**src/rtl/resteer_ctrl.sv**
```systemverilog
// Front-end redirect arbiter: picks one redirect per cycle (ROB > BR > D1), offers it
// to fetch until accepted, then stalls fetch for a short drain window.
//
//   state    | meaning
//   ---------+---------------------------------------------------------------
//   IDLE     | no redirect pending, fetch runs freely
//   REDIRECT | latched target offered to fetch, waiting for fetch_ready
//   DRAIN    | redirect delivered, fetch stalled while the counter runs out
module resteer_ctrl #(
    parameter int XLEN         = 32,
    parameter int DRAIN_CYCLES = 2
) (
    input  logic            clk,
    input  logic            rst,
    input  logic            rob_resteer,
    input  logic [XLEN-1:0] rob_target,
    input  logic            br_resteer,
    input  logic [XLEN-1:0] br_target,
    input  logic            d1_resteer,
    input  logic [XLEN-1:0] d1_target,
    input  logic            fetch_ready,
    output logic            redirect_valid,
    output logic [XLEN-1:0] redirect_pc,
    output logic [1:0]      redirect_src,
    output logic            flush_fe,
    output logic            flush_be,
    output logic            stall_fetch,
    output logic            busy
);

    localparam logic [2:0] DRAIN_LOAD = 3'(DRAIN_CYCLES);

    localparam logic [1:0] SRC_NONE = 2'd0;
    localparam logic [1:0] SRC_D1   = 2'd1;
    localparam logic [1:0] SRC_BR   = 2'd2;
    localparam logic [1:0] SRC_ROB  = 2'd3;

    typedef enum logic [1:0] {
        IDLE     = 2'd0,
        REDIRECT = 2'd1,
        DRAIN    = 2'd2
    } state_t;

    state_t          state_q, state_n;
    logic [2:0]      cnt_q, cnt_n;
    logic [1:0]      src_q, src_n;
    logic [XLEN-1:0] pc_n;

    logic            req_any;
    logic [1:0]      req_src;
    logic [XLEN-1:0] req_tgt;
    logic            preempt;
    logic            latch;

    // Same-cycle arbitration; target bit 0 is cleared here so the latched pc is always aligned.
    always_comb begin
        req_any = 1'b0;
        req_src = SRC_NONE;
        req_tgt = '0;
        if (rob_resteer) begin
            req_any = 1'b1;
            req_src = SRC_ROB;
            req_tgt = rob_target;
        end else if (br_resteer) begin
            req_any = 1'b1;
            req_src = SRC_BR;
            req_tgt = br_target;
        end else if (d1_resteer) begin
            req_any = 1'b1;
            req_src = SRC_D1;
            req_tgt = d1_target;
        end
        req_tgt[0] = 1'b0;
    end

    // src_q keeps the last source through DRAIN so equal-or-older redirects can still preempt.
    assign preempt = req_any && (req_src >= src_q);

    always_comb begin
        state_n = state_q;
        cnt_n   = cnt_q;
        src_n   = src_q;
        pc_n    = redirect_pc;
        latch   = 1'b0;

        case (state_q)
            IDLE: begin
                if (req_any) begin
                    latch = 1'b1;
                end
            end
            REDIRECT: begin
                if (preempt) begin
                    latch = 1'b1;
                end else if (fetch_ready) begin
                    if (DRAIN_LOAD == 3'd0) begin
                        state_n = IDLE;
                        src_n   = SRC_NONE;
                    end else begin
                        state_n = DRAIN;
                        cnt_n   = DRAIN_LOAD;
                    end
                end
            end
            DRAIN: begin
                if (preempt) begin
                    latch = 1'b1;
                end else if (cnt_q <= 3'd1) begin
                    state_n = IDLE;
                    cnt_n   = 3'd0;
                    src_n   = SRC_NONE;
                end else begin
                    cnt_n = cnt_q - 3'd1;
                end
            end
            default: begin
                state_n = IDLE;
                cnt_n   = 3'd0;
                src_n   = SRC_NONE;
            end
        endcase

        // A new winner always restarts the redirect, even if it arrived alongside a handshake.
        if (latch) begin
            state_n = REDIRECT;
            cnt_n   = 3'd0;
            src_n   = req_src;
            pc_n    = req_tgt;
        end
    end

    always_ff @(posedge clk) begin
        if (!rst) begin
            state_q        <= IDLE;
            cnt_q          <= 3'd0;
            src_q          <= SRC_NONE;
            redirect_valid <= 1'b0;
            redirect_pc    <= '0;
            redirect_src   <= SRC_NONE;
            flush_fe       <= 1'b0;
            flush_be       <= 1'b0;
            stall_fetch    <= 1'b0;
            busy           <= 1'b0;
        end else begin
            state_q        <= state_n;
            cnt_q          <= cnt_n;
            src_q          <= src_n;
            redirect_valid <= (state_n == REDIRECT);
            redirect_pc    <= (state_n == REDIRECT) ? pc_n : '0;
            redirect_src   <= (state_n == REDIRECT) ? src_n : SRC_NONE;
            flush_fe       <= latch;
            flush_be       <= latch && (req_src == SRC_ROB);
            stall_fetch    <= (state_n == DRAIN);
            busy           <= (state_n != IDLE);
        end
    end

endmodule

```
**config.mk**
```make
export PLATFORM = asap7
export DESIGN_NAME = resteer_ctrl
export DESIGN_NICKNAME = d
export VERILOG_FILES = /design/src/rtl/resteer_ctrl.sv
export SDC_FILE = /design/constraint.sdc
export NUM_CORES = 1
export LEC_CHECK = 0
export BUFFER_PORTS_ARGS = -buffer_cell BUFx4_ASAP7_75t_R
export CORE_MARGIN = 2.5
export CORE_UTILIZATION = 50
export CORNER = WC
export CTS_BUF_LIST = BUFx16f_ASAP7_75t_R
export DETAILED_ROUTE_END_ITERATION = 16
export PLACE_DENSITY = 0.82
export SLEW_MARGIN = 20
export SYNTH_ARGS = -nofsm -noshare
export SYNTH_HDL_FRONTEND = slang
export SYNTH_SLANG_ARGS = --single-unit
```
**constraint.sdc**
```tcl
# times in ps, capacitances in fF
create_clock -name clk -period 460 [get_ports clk]
set_clock_uncertainty 10 [all_clocks]
set_input_delay 23 -clock clk [delete_from_list [all_inputs] [get_ports clk]]
set_output_delay 23 -clock clk [all_outputs]
set_load 1 [all_outputs]
```
# Yosys cells after proc, flatten, opt, wreduce, memory -nomap -nowiden
# Index checks and enable logic that the tools add are counted.
dict set report totals {
  wordCells 59
  out_inout_bits 39
  input_bits 102
  register_bits 45
}
dict set report classes {
  order_cmp 2
  add_sub_neg 1
  n_eq_ne 8
  n_mux 27
  bitwise 2
  n_reduce_logical 9
}
# op n
set ops {}
lappend ops {{32-bit two-way mux} 3}
lappend ops {{2-bit two-way mux} 10}
lappend ops {{3-bit two-way mux} 4}
lappend ops {{3-bit case mux with 3 select lines} 1}
lappend ops {{2-bit == test, second input constant} 3}
lappend ops {{1-bit two-way mux} 6}
lappend ops {{2-bit inequality test, second input constant} 3}
lappend ops {{2-bit case mux with 3 select lines} 1}
lappend ops {{2-bit OR reduction} 3}
lappend ops {{2-bit by 1-bit == test with 1-bit output, second input constant} 2}
lappend ops {{2-bit case mux with 2 select lines} 1}
lappend ops {{4-bit AND reduction} 1}
lappend ops {{3-bit by 1-bit less-or-equal comparator with 1-bit output, second input constant} 1}
lappend ops {{3-bit by 1-bit subtractor with 3-bit output, second input constant} 1}
lappend ops {{2-bit >= comparator} 1}
lappend ops {{1-bit logical AND} 2}
lappend ops {{2-bit logical NOT} 1}
lappend ops {{1-bit NOT} 2}
lappend ops {{1-bit case mux with 2 select lines} 1}
lappend ops {{2-bit AND reduction} 1}
lappend ops {{2-bit nonzero test} 1}

# Longest topological paths before layout
# Gate-level depths: netlist of run 1.
dict set report depth {
  word_depth 10
  mapped_depth 7
  ltp_nobuf 5
}

# Least setup slack after synthesis of run 1
# OpenSTA, ideal clock, no wires.
dict set report synth_timing {
  path_kind {reg-to-reg}
  start {register src_q[0]}
  end {register redirect_pc[1]}
  n_path_buf 2
  arrival_ps 366.6
  setup_ps 29.9
  path_stages_with_launch 7
  slack_ps 53.5
  required_time_ps 420.1
  path_cell_list {DFFHQNx1 -> AOI211x1 -> MAJx2 -> OR3x1 -> BUFx6f -> BUFx4f -> AOI22x1}
}
dict set report synth_via {
  elab_chain_cells 7
  elab_cells_between_ends 10
  classes_between {1 x order compare; 1 x eq/ne; 6 x mux; 2 x reduce/logical}
}
# element line_no
set synth_lines {}
lappend synth_lines {{start: declaration} 46} ;# logic [1:0] src_q, src_n;
lappend synth_lines {{start signal: assignment} 147} ;# src_q <= src_n;
lappend synth_lines {{2-bit >= comparator *} 77} ;# assign preempt = req_any && (req_src >= src_q);
lappend synth_lines {{1-bit logical AND *} 77}
lappend synth_lines {{2-bit two-way mux (tied with other cells)} 106} ;# if (preempt) begin
lappend synth_lines {{2-bit case mux with 3 select lines or 1-bit case mux with 2 select lines (tied branches)} 86} ;# case (state_q)
lappend synth_lines {{2-bit two-way mux} 124} ;# if (latch) begin
lappend synth_lines {{2-bit by 1-bit == test with 1-bit output} 149} ;# redirect_pc <= (state_n == REDIRECT) ? pc_n : '0;
lappend synth_lines {{2-bit AND reduction (no source line)} --}
lappend synth_lines {{end signal: assignment} 149}
lappend synth_lines {{end: declaration} 23} ;# output logic [XLEN-1:0] redirect_pc,
# Mark *: on every way between the ends. The rest lies on a longest branch, timed or not.
# A chain may end at the register's enable or synchronous reset.

# Final worst setup path of run 1
dict set report layout_timing {
  start {register src_q[0]}
  end {register redirect_pc[18]}
}
# The elaborated chain is that of the path after synthesis.

==> results.md, run 1 <==
* Status: finished, final reports clean
* Synth area leaders: DFFHQNx1 28%, NAND2x1 13%, OA211x2 9.2%, AOI22x1 8.8%, INVx1 7.3%
* Ratio of final minimum period to clock period at 93.4%
* Hold Path Stages at 2
* Hold endpoint: flush_be
* I/O Pins at 141
* GP Congestion at 0.529
* Setup repair after global routing missed its margin: false
* Worst path cell trace: AOI211x1 -> OA211x2 -> OR5x1 -> BUFx2 -> AOI21x1
* HPWL Detailed at around 1000 um
* Crit path launch type: flip-flop
* Pre-antenna DRT Iters at 4
* Synth warn at 1
* Bufs and invs on worst path at 1
* DR iter-0 viols at 55
* Req. time, crit path at around 480 ps
* Routed WL at 1300 um
* CTS max path bufs at 2
* M2 WL at 468 um
* Hold Crit Class: in -> reg
* Post-Syn Area at approximately 45 um2
* R2R Path End: redirect_pc[18]
* Final Hold Viols at 0
* Vias in the first global route at roughly 3,600
* DR WL/cell at between 2 and 2.5 um
* Post-Syn Instances at ~400
* Number of diodes at 0
* Max-slew violations at 0
* CP max stage delay at about 96 ps
* Area of the die at about 210 um2
* Total nets after synthesis at roughly 500
* Cell Pwr Density at between 4000 and 5000 nW/um2
* Yosys top cell area share at ~28%
* CTS tree: done
* Avg Vias per Cell at roughly 6.6
* First-pass GRT wire length at around 1900 um
* Layout cell share with drive strength beyond 1 at 45.4%
* Remaining design rule violation count at 0
* WP data arrival at 453 ps
* GRT overflow at 0
* Post-DP Area at about 59 um2
* Synth cell types at 32
* Root buffer cell: BUFx16f
* Syn Area/Cell at about 0.11 um2
* Starting density of the core at between 50% and 60%
* Crit path kind: reg -> reg
* FMAX at around 2.3 GHz
* Die Span X at 14.4 um
* Leak pwr at 762 nW
* Part of the Yosys area used for sequential elements at approximately 28%
* Post-synth top area cell: DFFHQNx1
* Die height at ~14 um
* Num CTS Buffers at 5
* Vias at roughly 4,000
* Critical path's slowest cell: DFFHQNx1
* CP top delay family: compound AO/OA/AOI/OAI gates
* Reg-to-reg startpoint: src_q[0]
* Minimum clock period at 430 ps
* Gr usage total at under 10%
* Final setup viols at 0
* Critical Path End Type: flip-flop
* Hold-fix buffer count after cts at 0
* Hold Crit Start: rst
* Clock Latency Late Sink at roughly 56 ps
* Layout fillers at 486
* Row Count at 34
* Post-CTS sizing at 0
* Clock sink total at 43
* Core area at ~86 um2
* R2R cell count at 5
* Port-buffer cells at between 100 and 150
* Maximum vdd drop at 2.05 mV
* H-tree level count at 2
* Area Growth Syn to Fin at 35.5%
* FF-to-FF setup slack at approximately 30 ps
* Pin count of the biggest net entering global routing at 56
* Worst-Margin Slew at 200 ps
* Rel. slew slack at roughly 37%
* Routed wl M4 at about 180 um
* Setup TNS at 0 ps
* Clock Pin Slew Worst Setup and Hold Paths at between 15 and 20 ps
* Max-Cap Viols at 0
* Nets at 628
* M3 wire length at about 530 um
* Commonest non-fill, non-tap cell in the layout: BUFx4
* Flops & latches, synth at between 40 and 50
* ANT nets after route at 0
* Postcts setup bufs at 0
* Worst-path maximum fanout at 5
* Post-route cell area at 60.4 um2
* Most frequent cells in the layout: 136 x BUFx4, 76 x INVx1, 66 x NAND2x1
-- logic make-up after synthesis --
kind of cell               after synthesis  share of synthesized area, %
and+or+nand+nor                        131                          26.3
AOI/OAI and AO/OA                      117                          30.6
buffers and inverters                  109                          14.2
DFF                                     43                          28.1
adders and majority gates                2                         0.589
other                                    1                        0.0981
-- routing by layer --
| metal | up-vias | part of all wire, % | GRT usage [%] |
|---|---|---|---|
| M1 | 1568 | - | - |
| M2 | 1967 | 36 | 15.1 |
| M3 | 282 | 41 | 12.5 |
| M4 | 91 | 14 | 4.23 |
| M5 | 0 | 9.8 | 4.02 |
| M6 | 0 | 0 | 0 |
| M7 | - | 0 | 0 |
-- sequential cells by signal, indices dropped and copies added, names as in the netlist --
name and count:
redirect_src 2, busy 1, redirect_pc 31, flush_be 1, flush_fe 1, state_q 1
cnt_q 3, stall_fetch 1, src_q 2
-- power by group --
part,total (mW),internal (mW),switching (mW),leakage (nW)
Combinational,0.0821,0.0470,0.0345,603
Clock,0.0927,0.0596,0.0330,36.8
Sequential,0.101,0.0970,0.00395,123
-- synthesized netlist by cell type --
library cell,count
OR3x1,2
AND5x1,1
AOI21x1,4
AND3x1,4
AO21x1,35
NOR3x1,1
MAJx2,2
AOI22x1,27
AOI211x1,1
AO221x1,2
DFFHQNx1,43
AO211x2,2
INVx1,74
AO32x1,2
BUFx2,21
AND4x1,4
NAND2x1,66
AND2x2,7
TIELOx1,1
INVx3,1
AO21x2,1
NOR2x1,11
OR2x2,28
OAI21x1,1
OR4x1,6
BUFx4f,2
OA211x2,35
OR5x1,1
INVx5,1
BUFx3,5
BUFx6f,5
OA21x2,7
-- per-stage QoR --
step / cells / setup slack (ps) / total power [mW] / hold slack (ps) / utilization, %
floorplan: 403 / 53.5 / 0.151 / 16.9 / -
global placement: 587 / 34.7 / 0.185 / 62.9 / 68.0
detailed placement: 587 / 29.1 / 0.185 / 62.5 / 68.0
CTS: 595 / 31.1 / 0.277 / 1.04 / 70.0
global route: 595 / 16.6 / 0.284 / 1.71 / 70.0
finish: 595 / 30.3 / 0.276 / 2.03 / 70.0
-- worst max path at each step --
stage	start	to	slack, ps	depth (start not counted)
finish	src_q[0]	redirect_pc[18]	30	5
global route	src_q[0]	redirect_pc[19]	17	5
CTS	src_q[0]	redirect_pc[18]	31	5
detailed placement	src_q[0]	redirect_pc[18]	29	5
global placement	src_q[0]	redirect_pc[19]	35	5
floorplan	src_q[0]	redirect_pc[1]	54	6
-- area by class of cell --
type | instances | area (um2) | area share [%]
clock buffer | 5 | 1.60 | 2.66
clock inverter | 3 | 0.146 | 0.241
inverter | 76 | 3.41 | 5.65
multi-input combinational | 250 | 25.6 | 42.5
sequential | 43 | 12.5 | 20.8
tap | 68 | 1.98 | 3.28
tie | 1 | 0.0437 | 0.0724
timing repair buffer | 149 | 15.0 | 24.9
Note: power is estimated with default switching activity, not from simulation.
==> inputs of run 2 (changes only) <==
--- a/config.mk
+++ b/config.mk
@@ -5,13 +5,15 @@
 export SDC_FILE = /design/constraint.sdc
 export NUM_CORES = 1
 export LEC_CHECK = 0
+export ABC_AREA = 1
 export BUFFER_PORTS_ARGS = -buffer_cell BUFx4_ASAP7_75t_R
 export CORE_MARGIN = 2.5
 export CORE_UTILIZATION = 50
 export CORNER = WC
 export CTS_BUF_LIST = BUFx16f_ASAP7_75t_R
 export DETAILED_ROUTE_END_ITERATION = 16
-export PLACE_DENSITY = 0.82
+export GPL_TIMING_DRIVEN = 0
+export PLACE_DENSITY = 0.83
 export SLEW_MARGIN = 20
 export SYNTH_ARGS = -nofsm -noshare
 export SYNTH_HDL_FRONTEND = slang
==> run 2 against run 1 <==
  * Synthesized cell count shrank 9.2%
  * Final area down 1.9%
  * Via count down 10%
  * Combinational power grew 38%
  * Die area decreased by 3.9%
  * Total power grew 15%
  * First-iteration DRC count up 7.3%
==> results.md, run 2 <==
* Pin count of the biggest net entering global routing at 13 (-77%)
* Combinational share of power at 35.4% (+5.6 points)
* Bufs and invs on worst path at 3 (+2)
* Synth warn at 1 (unchanged)
* Post-Syn Area at 41.9 um2 (-6.0%)
* Post-route cell area at 59.3 um2 (-1.9%)
* Pint at 0.223 mW (+9.4%)
* Max-slew violations at 0 (unchanged)
* Port-buffer cells at 134 (-1.5%)
* GRT overflow at 0 (unchanged)
* HPWL Detailed at 1020 um (-2.2%)
* Crit path launch type: flip-flop
* Hold Crit Class: in -> reg
* Post-Syn Instances at 366 (-9.2%)
* Avg Vias per Cell at 6.11 (-7.0%)
* Non-filler cells, final at 574 (-3.5%)
* Dominant synthesized flop cell: DFFHQNx1
* DP Cell Count at 566 (-3.6%)
* Postcts setup bufs at 0 (unchanged)
* Post-synth top area cell: DFFHQNx1
* DR WL/cell at 2.11 um (-3.8%)
* Clock Latency Late Sink at 56 ps (about the same)
* Largest regs: redirect_pc: 31 flops, cnt_q: 3 flops
* Most frequent cells in the layout: 134 x BUFx4, 81 x INVx1, 80 x NAND2x1
* Cell Pwr Density at 5360 nW/um2 (+17%)
* Synth area leaders: DFFHQNx1 30%, NAND2x1 17%, AOI21x1 13%, AOI22x1 11%, AO22x1 8.5%
* Net Sw Power at 0.0942 mW (+32%)
* Yosys top cell area share at 29.9% (+1.8 points)
* Num CTS Buffers at 5 (unchanged)
* Worst path cell trace: INVx2 -> NAND2x1 -> AND2x2 -> OAI21x1 -> NAND2x1 -> BUFx3 -> BUFx4f -> AOI22x1
* ANT nets after route at 0 (unchanged)
* Area of the die at 200 um2 (-3.9%)
* Rel. slew slack at 54.9% (+17 points)
* Starting density of the core at 51.9% (+0.18 points)
* Setup TNS at 0 ps (unchanged)
* Setup repair after global routing missed its margin: false
* Root buffer cell: BUFx16f
* Req. time, crit path at 481 ps (-2 ps)
* DR iter-0 viols at 59 (+7.3%)
* Ratio of final minimum period to clock period at 91.5% (-1.9 points)
* Number of diodes at 0 (unchanged)
* Critical Path End Type: flip-flop
* Row Count at 33 (-2.9%)
* WP data arrival at 442 ps (-11 ps)
* Fin util at 73.3% (+3.3 points)
* Seq pwr share at 35.2% (-1.4 points)
* Routed WL at 1210 um (-7.2%)
* Worst-Margin Slew at 144 ps (-55.8 ps)
* Post-DP Area at 57.5 um2 (-1.9%)
* Final setup viols at 0 (unchanged)
* Hold-fix buffer count after cts at 0 (unchanged)
* Nets at 609 (-3.0%)
* CTS max path bufs at 2 (unchanged)
* Vias at 3,505 (-10%)
* H-tree level count at 2 (unchanged)
* Critical path's slowest cell: DFFHQNx1
* Flops & latches, synth at 43 (unchanged)
* First-pass GRT wire length at 1830 um (-6.2%)
* Gr usage total at 7.25% (+0.012 points)
* Area of the multi-input gates at 23.5 um2 (-8.5%)
* Syn Area/Cell at 0.115 um2 (+3.6%)
* Total nets after synthesis at 468 (-7.3%)
* Max-Cap Viols at 0 (unchanged)
* Largest register FFs at 31 (unchanged)
* Synth cell types at 20 (-38%)
* Remaining design rule violation count at 0 (unchanged)
* Clk pwr share at 29.4% (-4.2 points)
* Core area at 80.8 um2 (-6.3%)
* Die height at 14.2 um (-2.0%)
* I/O Pins at 141 (unchanged)
* Clock sink total at 43 (unchanged)
* Worst-path maximum fanout at 10 (+5)
* Power, Total at 0.318 mW (+15%)
* Switching Fraction at 29.7% (+3.8 points)
* Leak pwr at 711 nW (-6.8%)
* Pre-antenna DRT Iters at 4 (unchanged)
* Commonest non-fill, non-tap cell in the layout: BUFx4
* FFs w/ async S/R, synth at 0% (unchanged)
* CP dominant cell by count: NAND2x1
* Maximum vdd drop at 2.63 mV (+28%)
* Crit path kind: reg -> reg
* FF+latch area at 12.5 um2 (unchanged)
* Area Growth Syn to Fin at 41.4%
* Part of the Yosys area used for sequential elements at 29.9% (+1.8 points)
* Minimum clock period at 421 ps (-8.85 ps)
* Die Span X at 14.2 um (-2.0%)
* GP Congestion at 0.549 (+3.8%)
* CTS tree: done
* Largest Register: redirect_pc
* Status: finished, final reports clean
* Vias in the first global route at 3,499 (-1.5%)
* Clock Pin Slew Worst Setup and Hold Paths at 15 ps (about the same)
* Final Hold Viols at 0 (unchanged)
* FMAX at 2.38 GHz (+2.1%)
* Layout cell share with drive strength beyond 1 at 34.1% (-11 points)
* Synth cell count leaders: 80 x INVx1, 80 x NAND2x1, 48 x AOI21x1
* CP top delay family: buffers and inverters
* Post-CTS sizing at 0 (unchanged)
* CP max stage delay at 96 ps (about the same)
* Layout fillers at 442 (-9.1%)
run 2: cell types whose count changed in the layout (fill, tap and decap cells not counted), sizes merged, moves of 9 or more:
| cell | before | now |
|---|---|---|
| OA211 | 35 | 0 |
| AOI21 | 4 | 48 |
| AO21 | 36 | 3 |
| NAND2 | 66 | 80 |
| BUF | 154 | 165 |
| AO22 | 0 | 27 |
| OR2 | 28 | 0 |
| OAI21 | 1 | 10 |
run 2: final timing paths:
path                   start              end  slack (ps)  depth (start not counted)
max              stall_fetch   redirect_pc[6]          39                          8
min              rob_resteer         flush_be          14                          3
max reg2reg      stall_fetch   redirect_pc[6]          39                          8
min reg2reg  redirect_pc[13]  redirect_pc[13]          92                          3
run 2: routing by layer:
layer	vias up	wire length, um	global-route usage, %
M6	0	0	0
M1	1447	-	-
M7	-	0	0
M2	1732	397	13.5
M3	229	527	13.8
M5	0	123	3.85
M4	97	162	4.59
run 2: final cells by class:
type                       instances  area share (%)
clock inverter                     3           0.271
inverter                          83            6.22
clock buffer                       5            2.71
tie                                1          0.0738
multi-input combinational        213            39.6
buffer                            26            3.69
timing repair buffer             134            23.1
sequential                        43            21.2
tap                               66            3.25
run 2: worst min-delay path, stage by stage:
cell and delay [ps]:
BUFx4 35, INVx1 19, NOR2x1 18
run 2: through the flow:
stage	hold slack, ps	worst slack [ps]
final	13.8	39.1
after global routing	15.2	22.0
after CTS	13.2	39.9
after detailed placement	73.9	39.9
after global placement	73.0	40.8
after floorplan	29.3	61.4
run 2: cell families after synthesis:
kind of cell | share of synthesized area (%)
buffers and inverters | 14.0
other | 0.104
AO/OA/AOI/OAI | 36.0
XOR/XNOR | 0.383
flip-flops | 29.9
AND/OR/NAND/NOR | 19.6
run 2: power groups by stage:
stage               logic (mW)  registers, mW  clock network [mW]
floorplan               0.0659          0.113                   0
global placement         0.113          0.114                   0
detailed placement       0.113          0.114                   0
CTS                      0.114          0.112              0.0936
global route             0.119          0.112              0.0964
finish                   0.113          0.112              0.0932
==> inputs of run 3 (changes only) <==
--- a/config.mk
+++ b/config.mk
@@ -7,6 +7,7 @@
 export LEC_CHECK = 0
 export ABC_AREA = 1
 export BUFFER_PORTS_ARGS = -buffer_cell BUFx4_ASAP7_75t_R
+export CORE_ASPECT_RATIO = 0.8
 export CORE_MARGIN = 2.5
 export CORE_UTILIZATION = 50
 export CORNER = WC
==> run 3 against run 2 <==
  * Sequential power barely moved
  * Register-to-register slack got worse by 7 ps
  * Non-clock buffer count did not move
  * First-iteration DRC count rose by 24%
  * Final area fell by 0.39%
  * Die area rose by 0.28%
  * Fmax fell by 1.6%
  * Largest power group unchanged
  * Worst setup slack got worse by 6.7 ps
  * Global-route usage rose by 0.13 points
  * Sequential share of layout area rose by 0.084 points
==> results.md, run 3 (synthesis results as in run 2) <==
* Status: finished, final reports clean
* CP dominant cell by count: NAND2x1
* Vias in the first global route at 3,541 (+1.2%)
* H-tree level count at 2 (unchanged)
* FMAX at 2.34 GHz (-1.6%)
* Core area at 79.5 um2 (-1.7%)
* Pre-antenna DRT Iters at 4 (unchanged)
* Clk pwr share at 29.3% (about the same)
* Crit path launch type: flip-flop
* GRT overflow at 0 (unchanged)
* Switching Fraction at 29.7% (+0.056 points)
* Die Span X at 15.2 um (+7.6%)
* Setup WS pre-CTS at 34.1 ps (-5.86 ps)
* Ratio of final minimum period to clock period at 93.0% (+1.5 points)
* Avg Vias per Cell at 6.24 (+2.2%)
* Final hold slack at 13.8 ps (-0.0771 ps)
* DR iter-0 viols at 73 (+24%)
* Area of the multi-input gates at 23.5 um2 (unchanged)
* Vias at 3,531 (+0.74%)
* Final Hold Viols at 0 (unchanged)
* CP max stage delay at 97 ps (about the same)
* FF-to-FF setup slack at 32 ps (-7 ps)
* Minimum clock period at 428 ps (+6.69 ps)
* CTS tree: done
* Area of the die at 201 um2 (+0.28%)
* Die height at 13.2 um (-6.8%)
* Layout cell share with drive strength beyond 1 at 34.1% (unchanged)
* Most frequent cells in the layout: 134 x BUFx4, 81 x INVx1, 80 x NAND2x1
* Rel. slew slack at 50.8% (-4.1 points)
* Setup repair after global routing missed its margin: false
* Port-buffer cells at 134 (unchanged)
* Routed WL at 1230 um (+1.9%)
* Remaining design rule violation count at 0 (unchanged)
* Row Count at 29 (-12%)
* Combinational share of power at 35.5% (about the same)
* Largest Register: redirect_pc
* Root buffer cell: BUFx16f
* Cell Pwr Density at 5380 nW/um2 (+0.49%)
* Req. time, crit path at 482 ps (about the same)
* Layout fillers at 431 (-2.5%)
* Hold Crit Class: in -> reg
* Fin util at 74.3% (+0.94 points)
* Post-CTS sizing at 0 (unchanged)
* Clock Latency Late Sink at 56 ps (about the same)
* ANT nets after route at 0 (unchanged)
* Nets at 609 (unchanged)
* Worst-path maximum fanout at 10 (unchanged)
* Starting density of the core at 52.7% (+0.88 points)
* Worst-Margin Slew at 157 ps (+13.0 ps)
* Gr usage total at 7.38% (+0.13 points)
* Commonest non-fill, non-tap cell in the layout: BUFx4
* Hold-fix buffer count after cts at 0 (unchanged)
* Crit path kind: reg -> reg
* First-pass GRT wire length at 1890 um (+3.3%)
* Number of diodes at 0 (unchanged)
* FF+latch area at 12.5 um2 (unchanged)
* Maximum vdd drop at 3.42 mV (+30%)
* Pint at 0.223 mW (about the same)
* Max-slew violations at 0 (unchanged)
* Power, Total at 0.318 mW (about the same)
* Setup TNS at 0 ps (unchanged)
* Num CTS Buffers at 5 (unchanged)
* HPWL Detailed at 1060 um (+3.2%)
* I/O Pins at 141 (unchanged)
* Final setup viols at 0 (unchanged)
* Area Growth Syn to Fin at 40.9%
* GP Congestion at 0.567 (+3.1%)
* Leak pwr at 711 nW (unchanged)
* Clock sink total at 43 (unchanged)
* Max-Cap Viols at 0 (unchanged)
* PnR worst setup slack at 32.4 ps (-6.69 ps)
* Postcts setup bufs at 0 (unchanged)
* Critical path's slowest cell: DFFHQNx1
* DR WL/cell at 2.18 um (+3.3%)
* Worst path cell trace: INVx2 -> NAND2x1 -> AND2x2 -> OAI21x1 -> NAND2x1 -> BUFx3 -> BUFx4f -> AOI22x1
* Largest register FFs at 31 (unchanged)
* Largest regs: redirect_pc: 31 flops, cnt_q: 3 flops
* Net Sw Power at 0.0944 mW (+0.28%)
* Pin count of the biggest net entering global routing at 13 (unchanged)
* Seq pwr share at 35.1% (about the same)
* CTS max path bufs at 2 (unchanged)
* Critical Path End Type: flip-flop
* WP data arrival at 449 ps (+7 ps)
* Clock Pin Slew Worst Setup and Hold Paths at 16 ps (about the same)
run 3: metal layers:
metal  GRT usage [%]  routed length [um]  part of all wire (%)
M7                 0                   0                     0
M6                 0                   0                     0
M5              4.05                 115                   9.3
M4              5.55                 191                    15
M3              12.1                 482                    39
M2              15.1                 443                    36
run 3: critical path: cells and delay by family, from the launching register on:
family                 cells  cell delay, ps
buffers and inverters      3             140
and+or+nand+nor            3              99
DFF                        1              97
AOI/OAI and AO/OA          2              54
run 3: layout make-up:
class                           count  share of cell area [%]
Multi-Input combinational cell    213                    39.7
Timing Repair Buffer              134                    23.2
Sequential cell                    43                    21.2
Inverter                           83                    6.25
Buffer                             26                    3.70
Tap cell                           58                    2.86
Clock buffer                        5                    2.72
Clock inverter                      3                   0.272
Tie cell                            1                  0.0741
run 3: through the flow:
step                      instances  instance area (um2)
after detailed placement        558                 57.3
after global routing            566                 59.0
after floorplan                 366                 41.9
final                           566                 59.0
after global placement          558                 57.3
after CTS                       566                 59.0
run 3: final timing paths:
kind | start | end | depth (start not counted)
worst max-delay path | stall_fetch | redirect_pc[11] | 8
worst min register to register | redirect_pc[13] | redirect_pc[13] | 3
worst max register to register | stall_fetch | redirect_pc[11] | 8
worst min-delay path | rob_resteer | flush_be | 3
run 3: power groups by stage:
| stage | logic (mW) | registers [mW] | clock network [mW] |
|---|---|---|---|
| after global placement | 0.113 | 0.114 | 0 |
| after floorplan | 0.0659 | 0.113 | 0 |
| after detailed placement | 0.114 | 0.114 | 0 |
| final | 0.113 | 0.112 | 0.0932 |
| after CTS | 0.114 | 0.112 | 0.0937 |
| after global routing | 0.120 | 0.112 | 0.0969 |
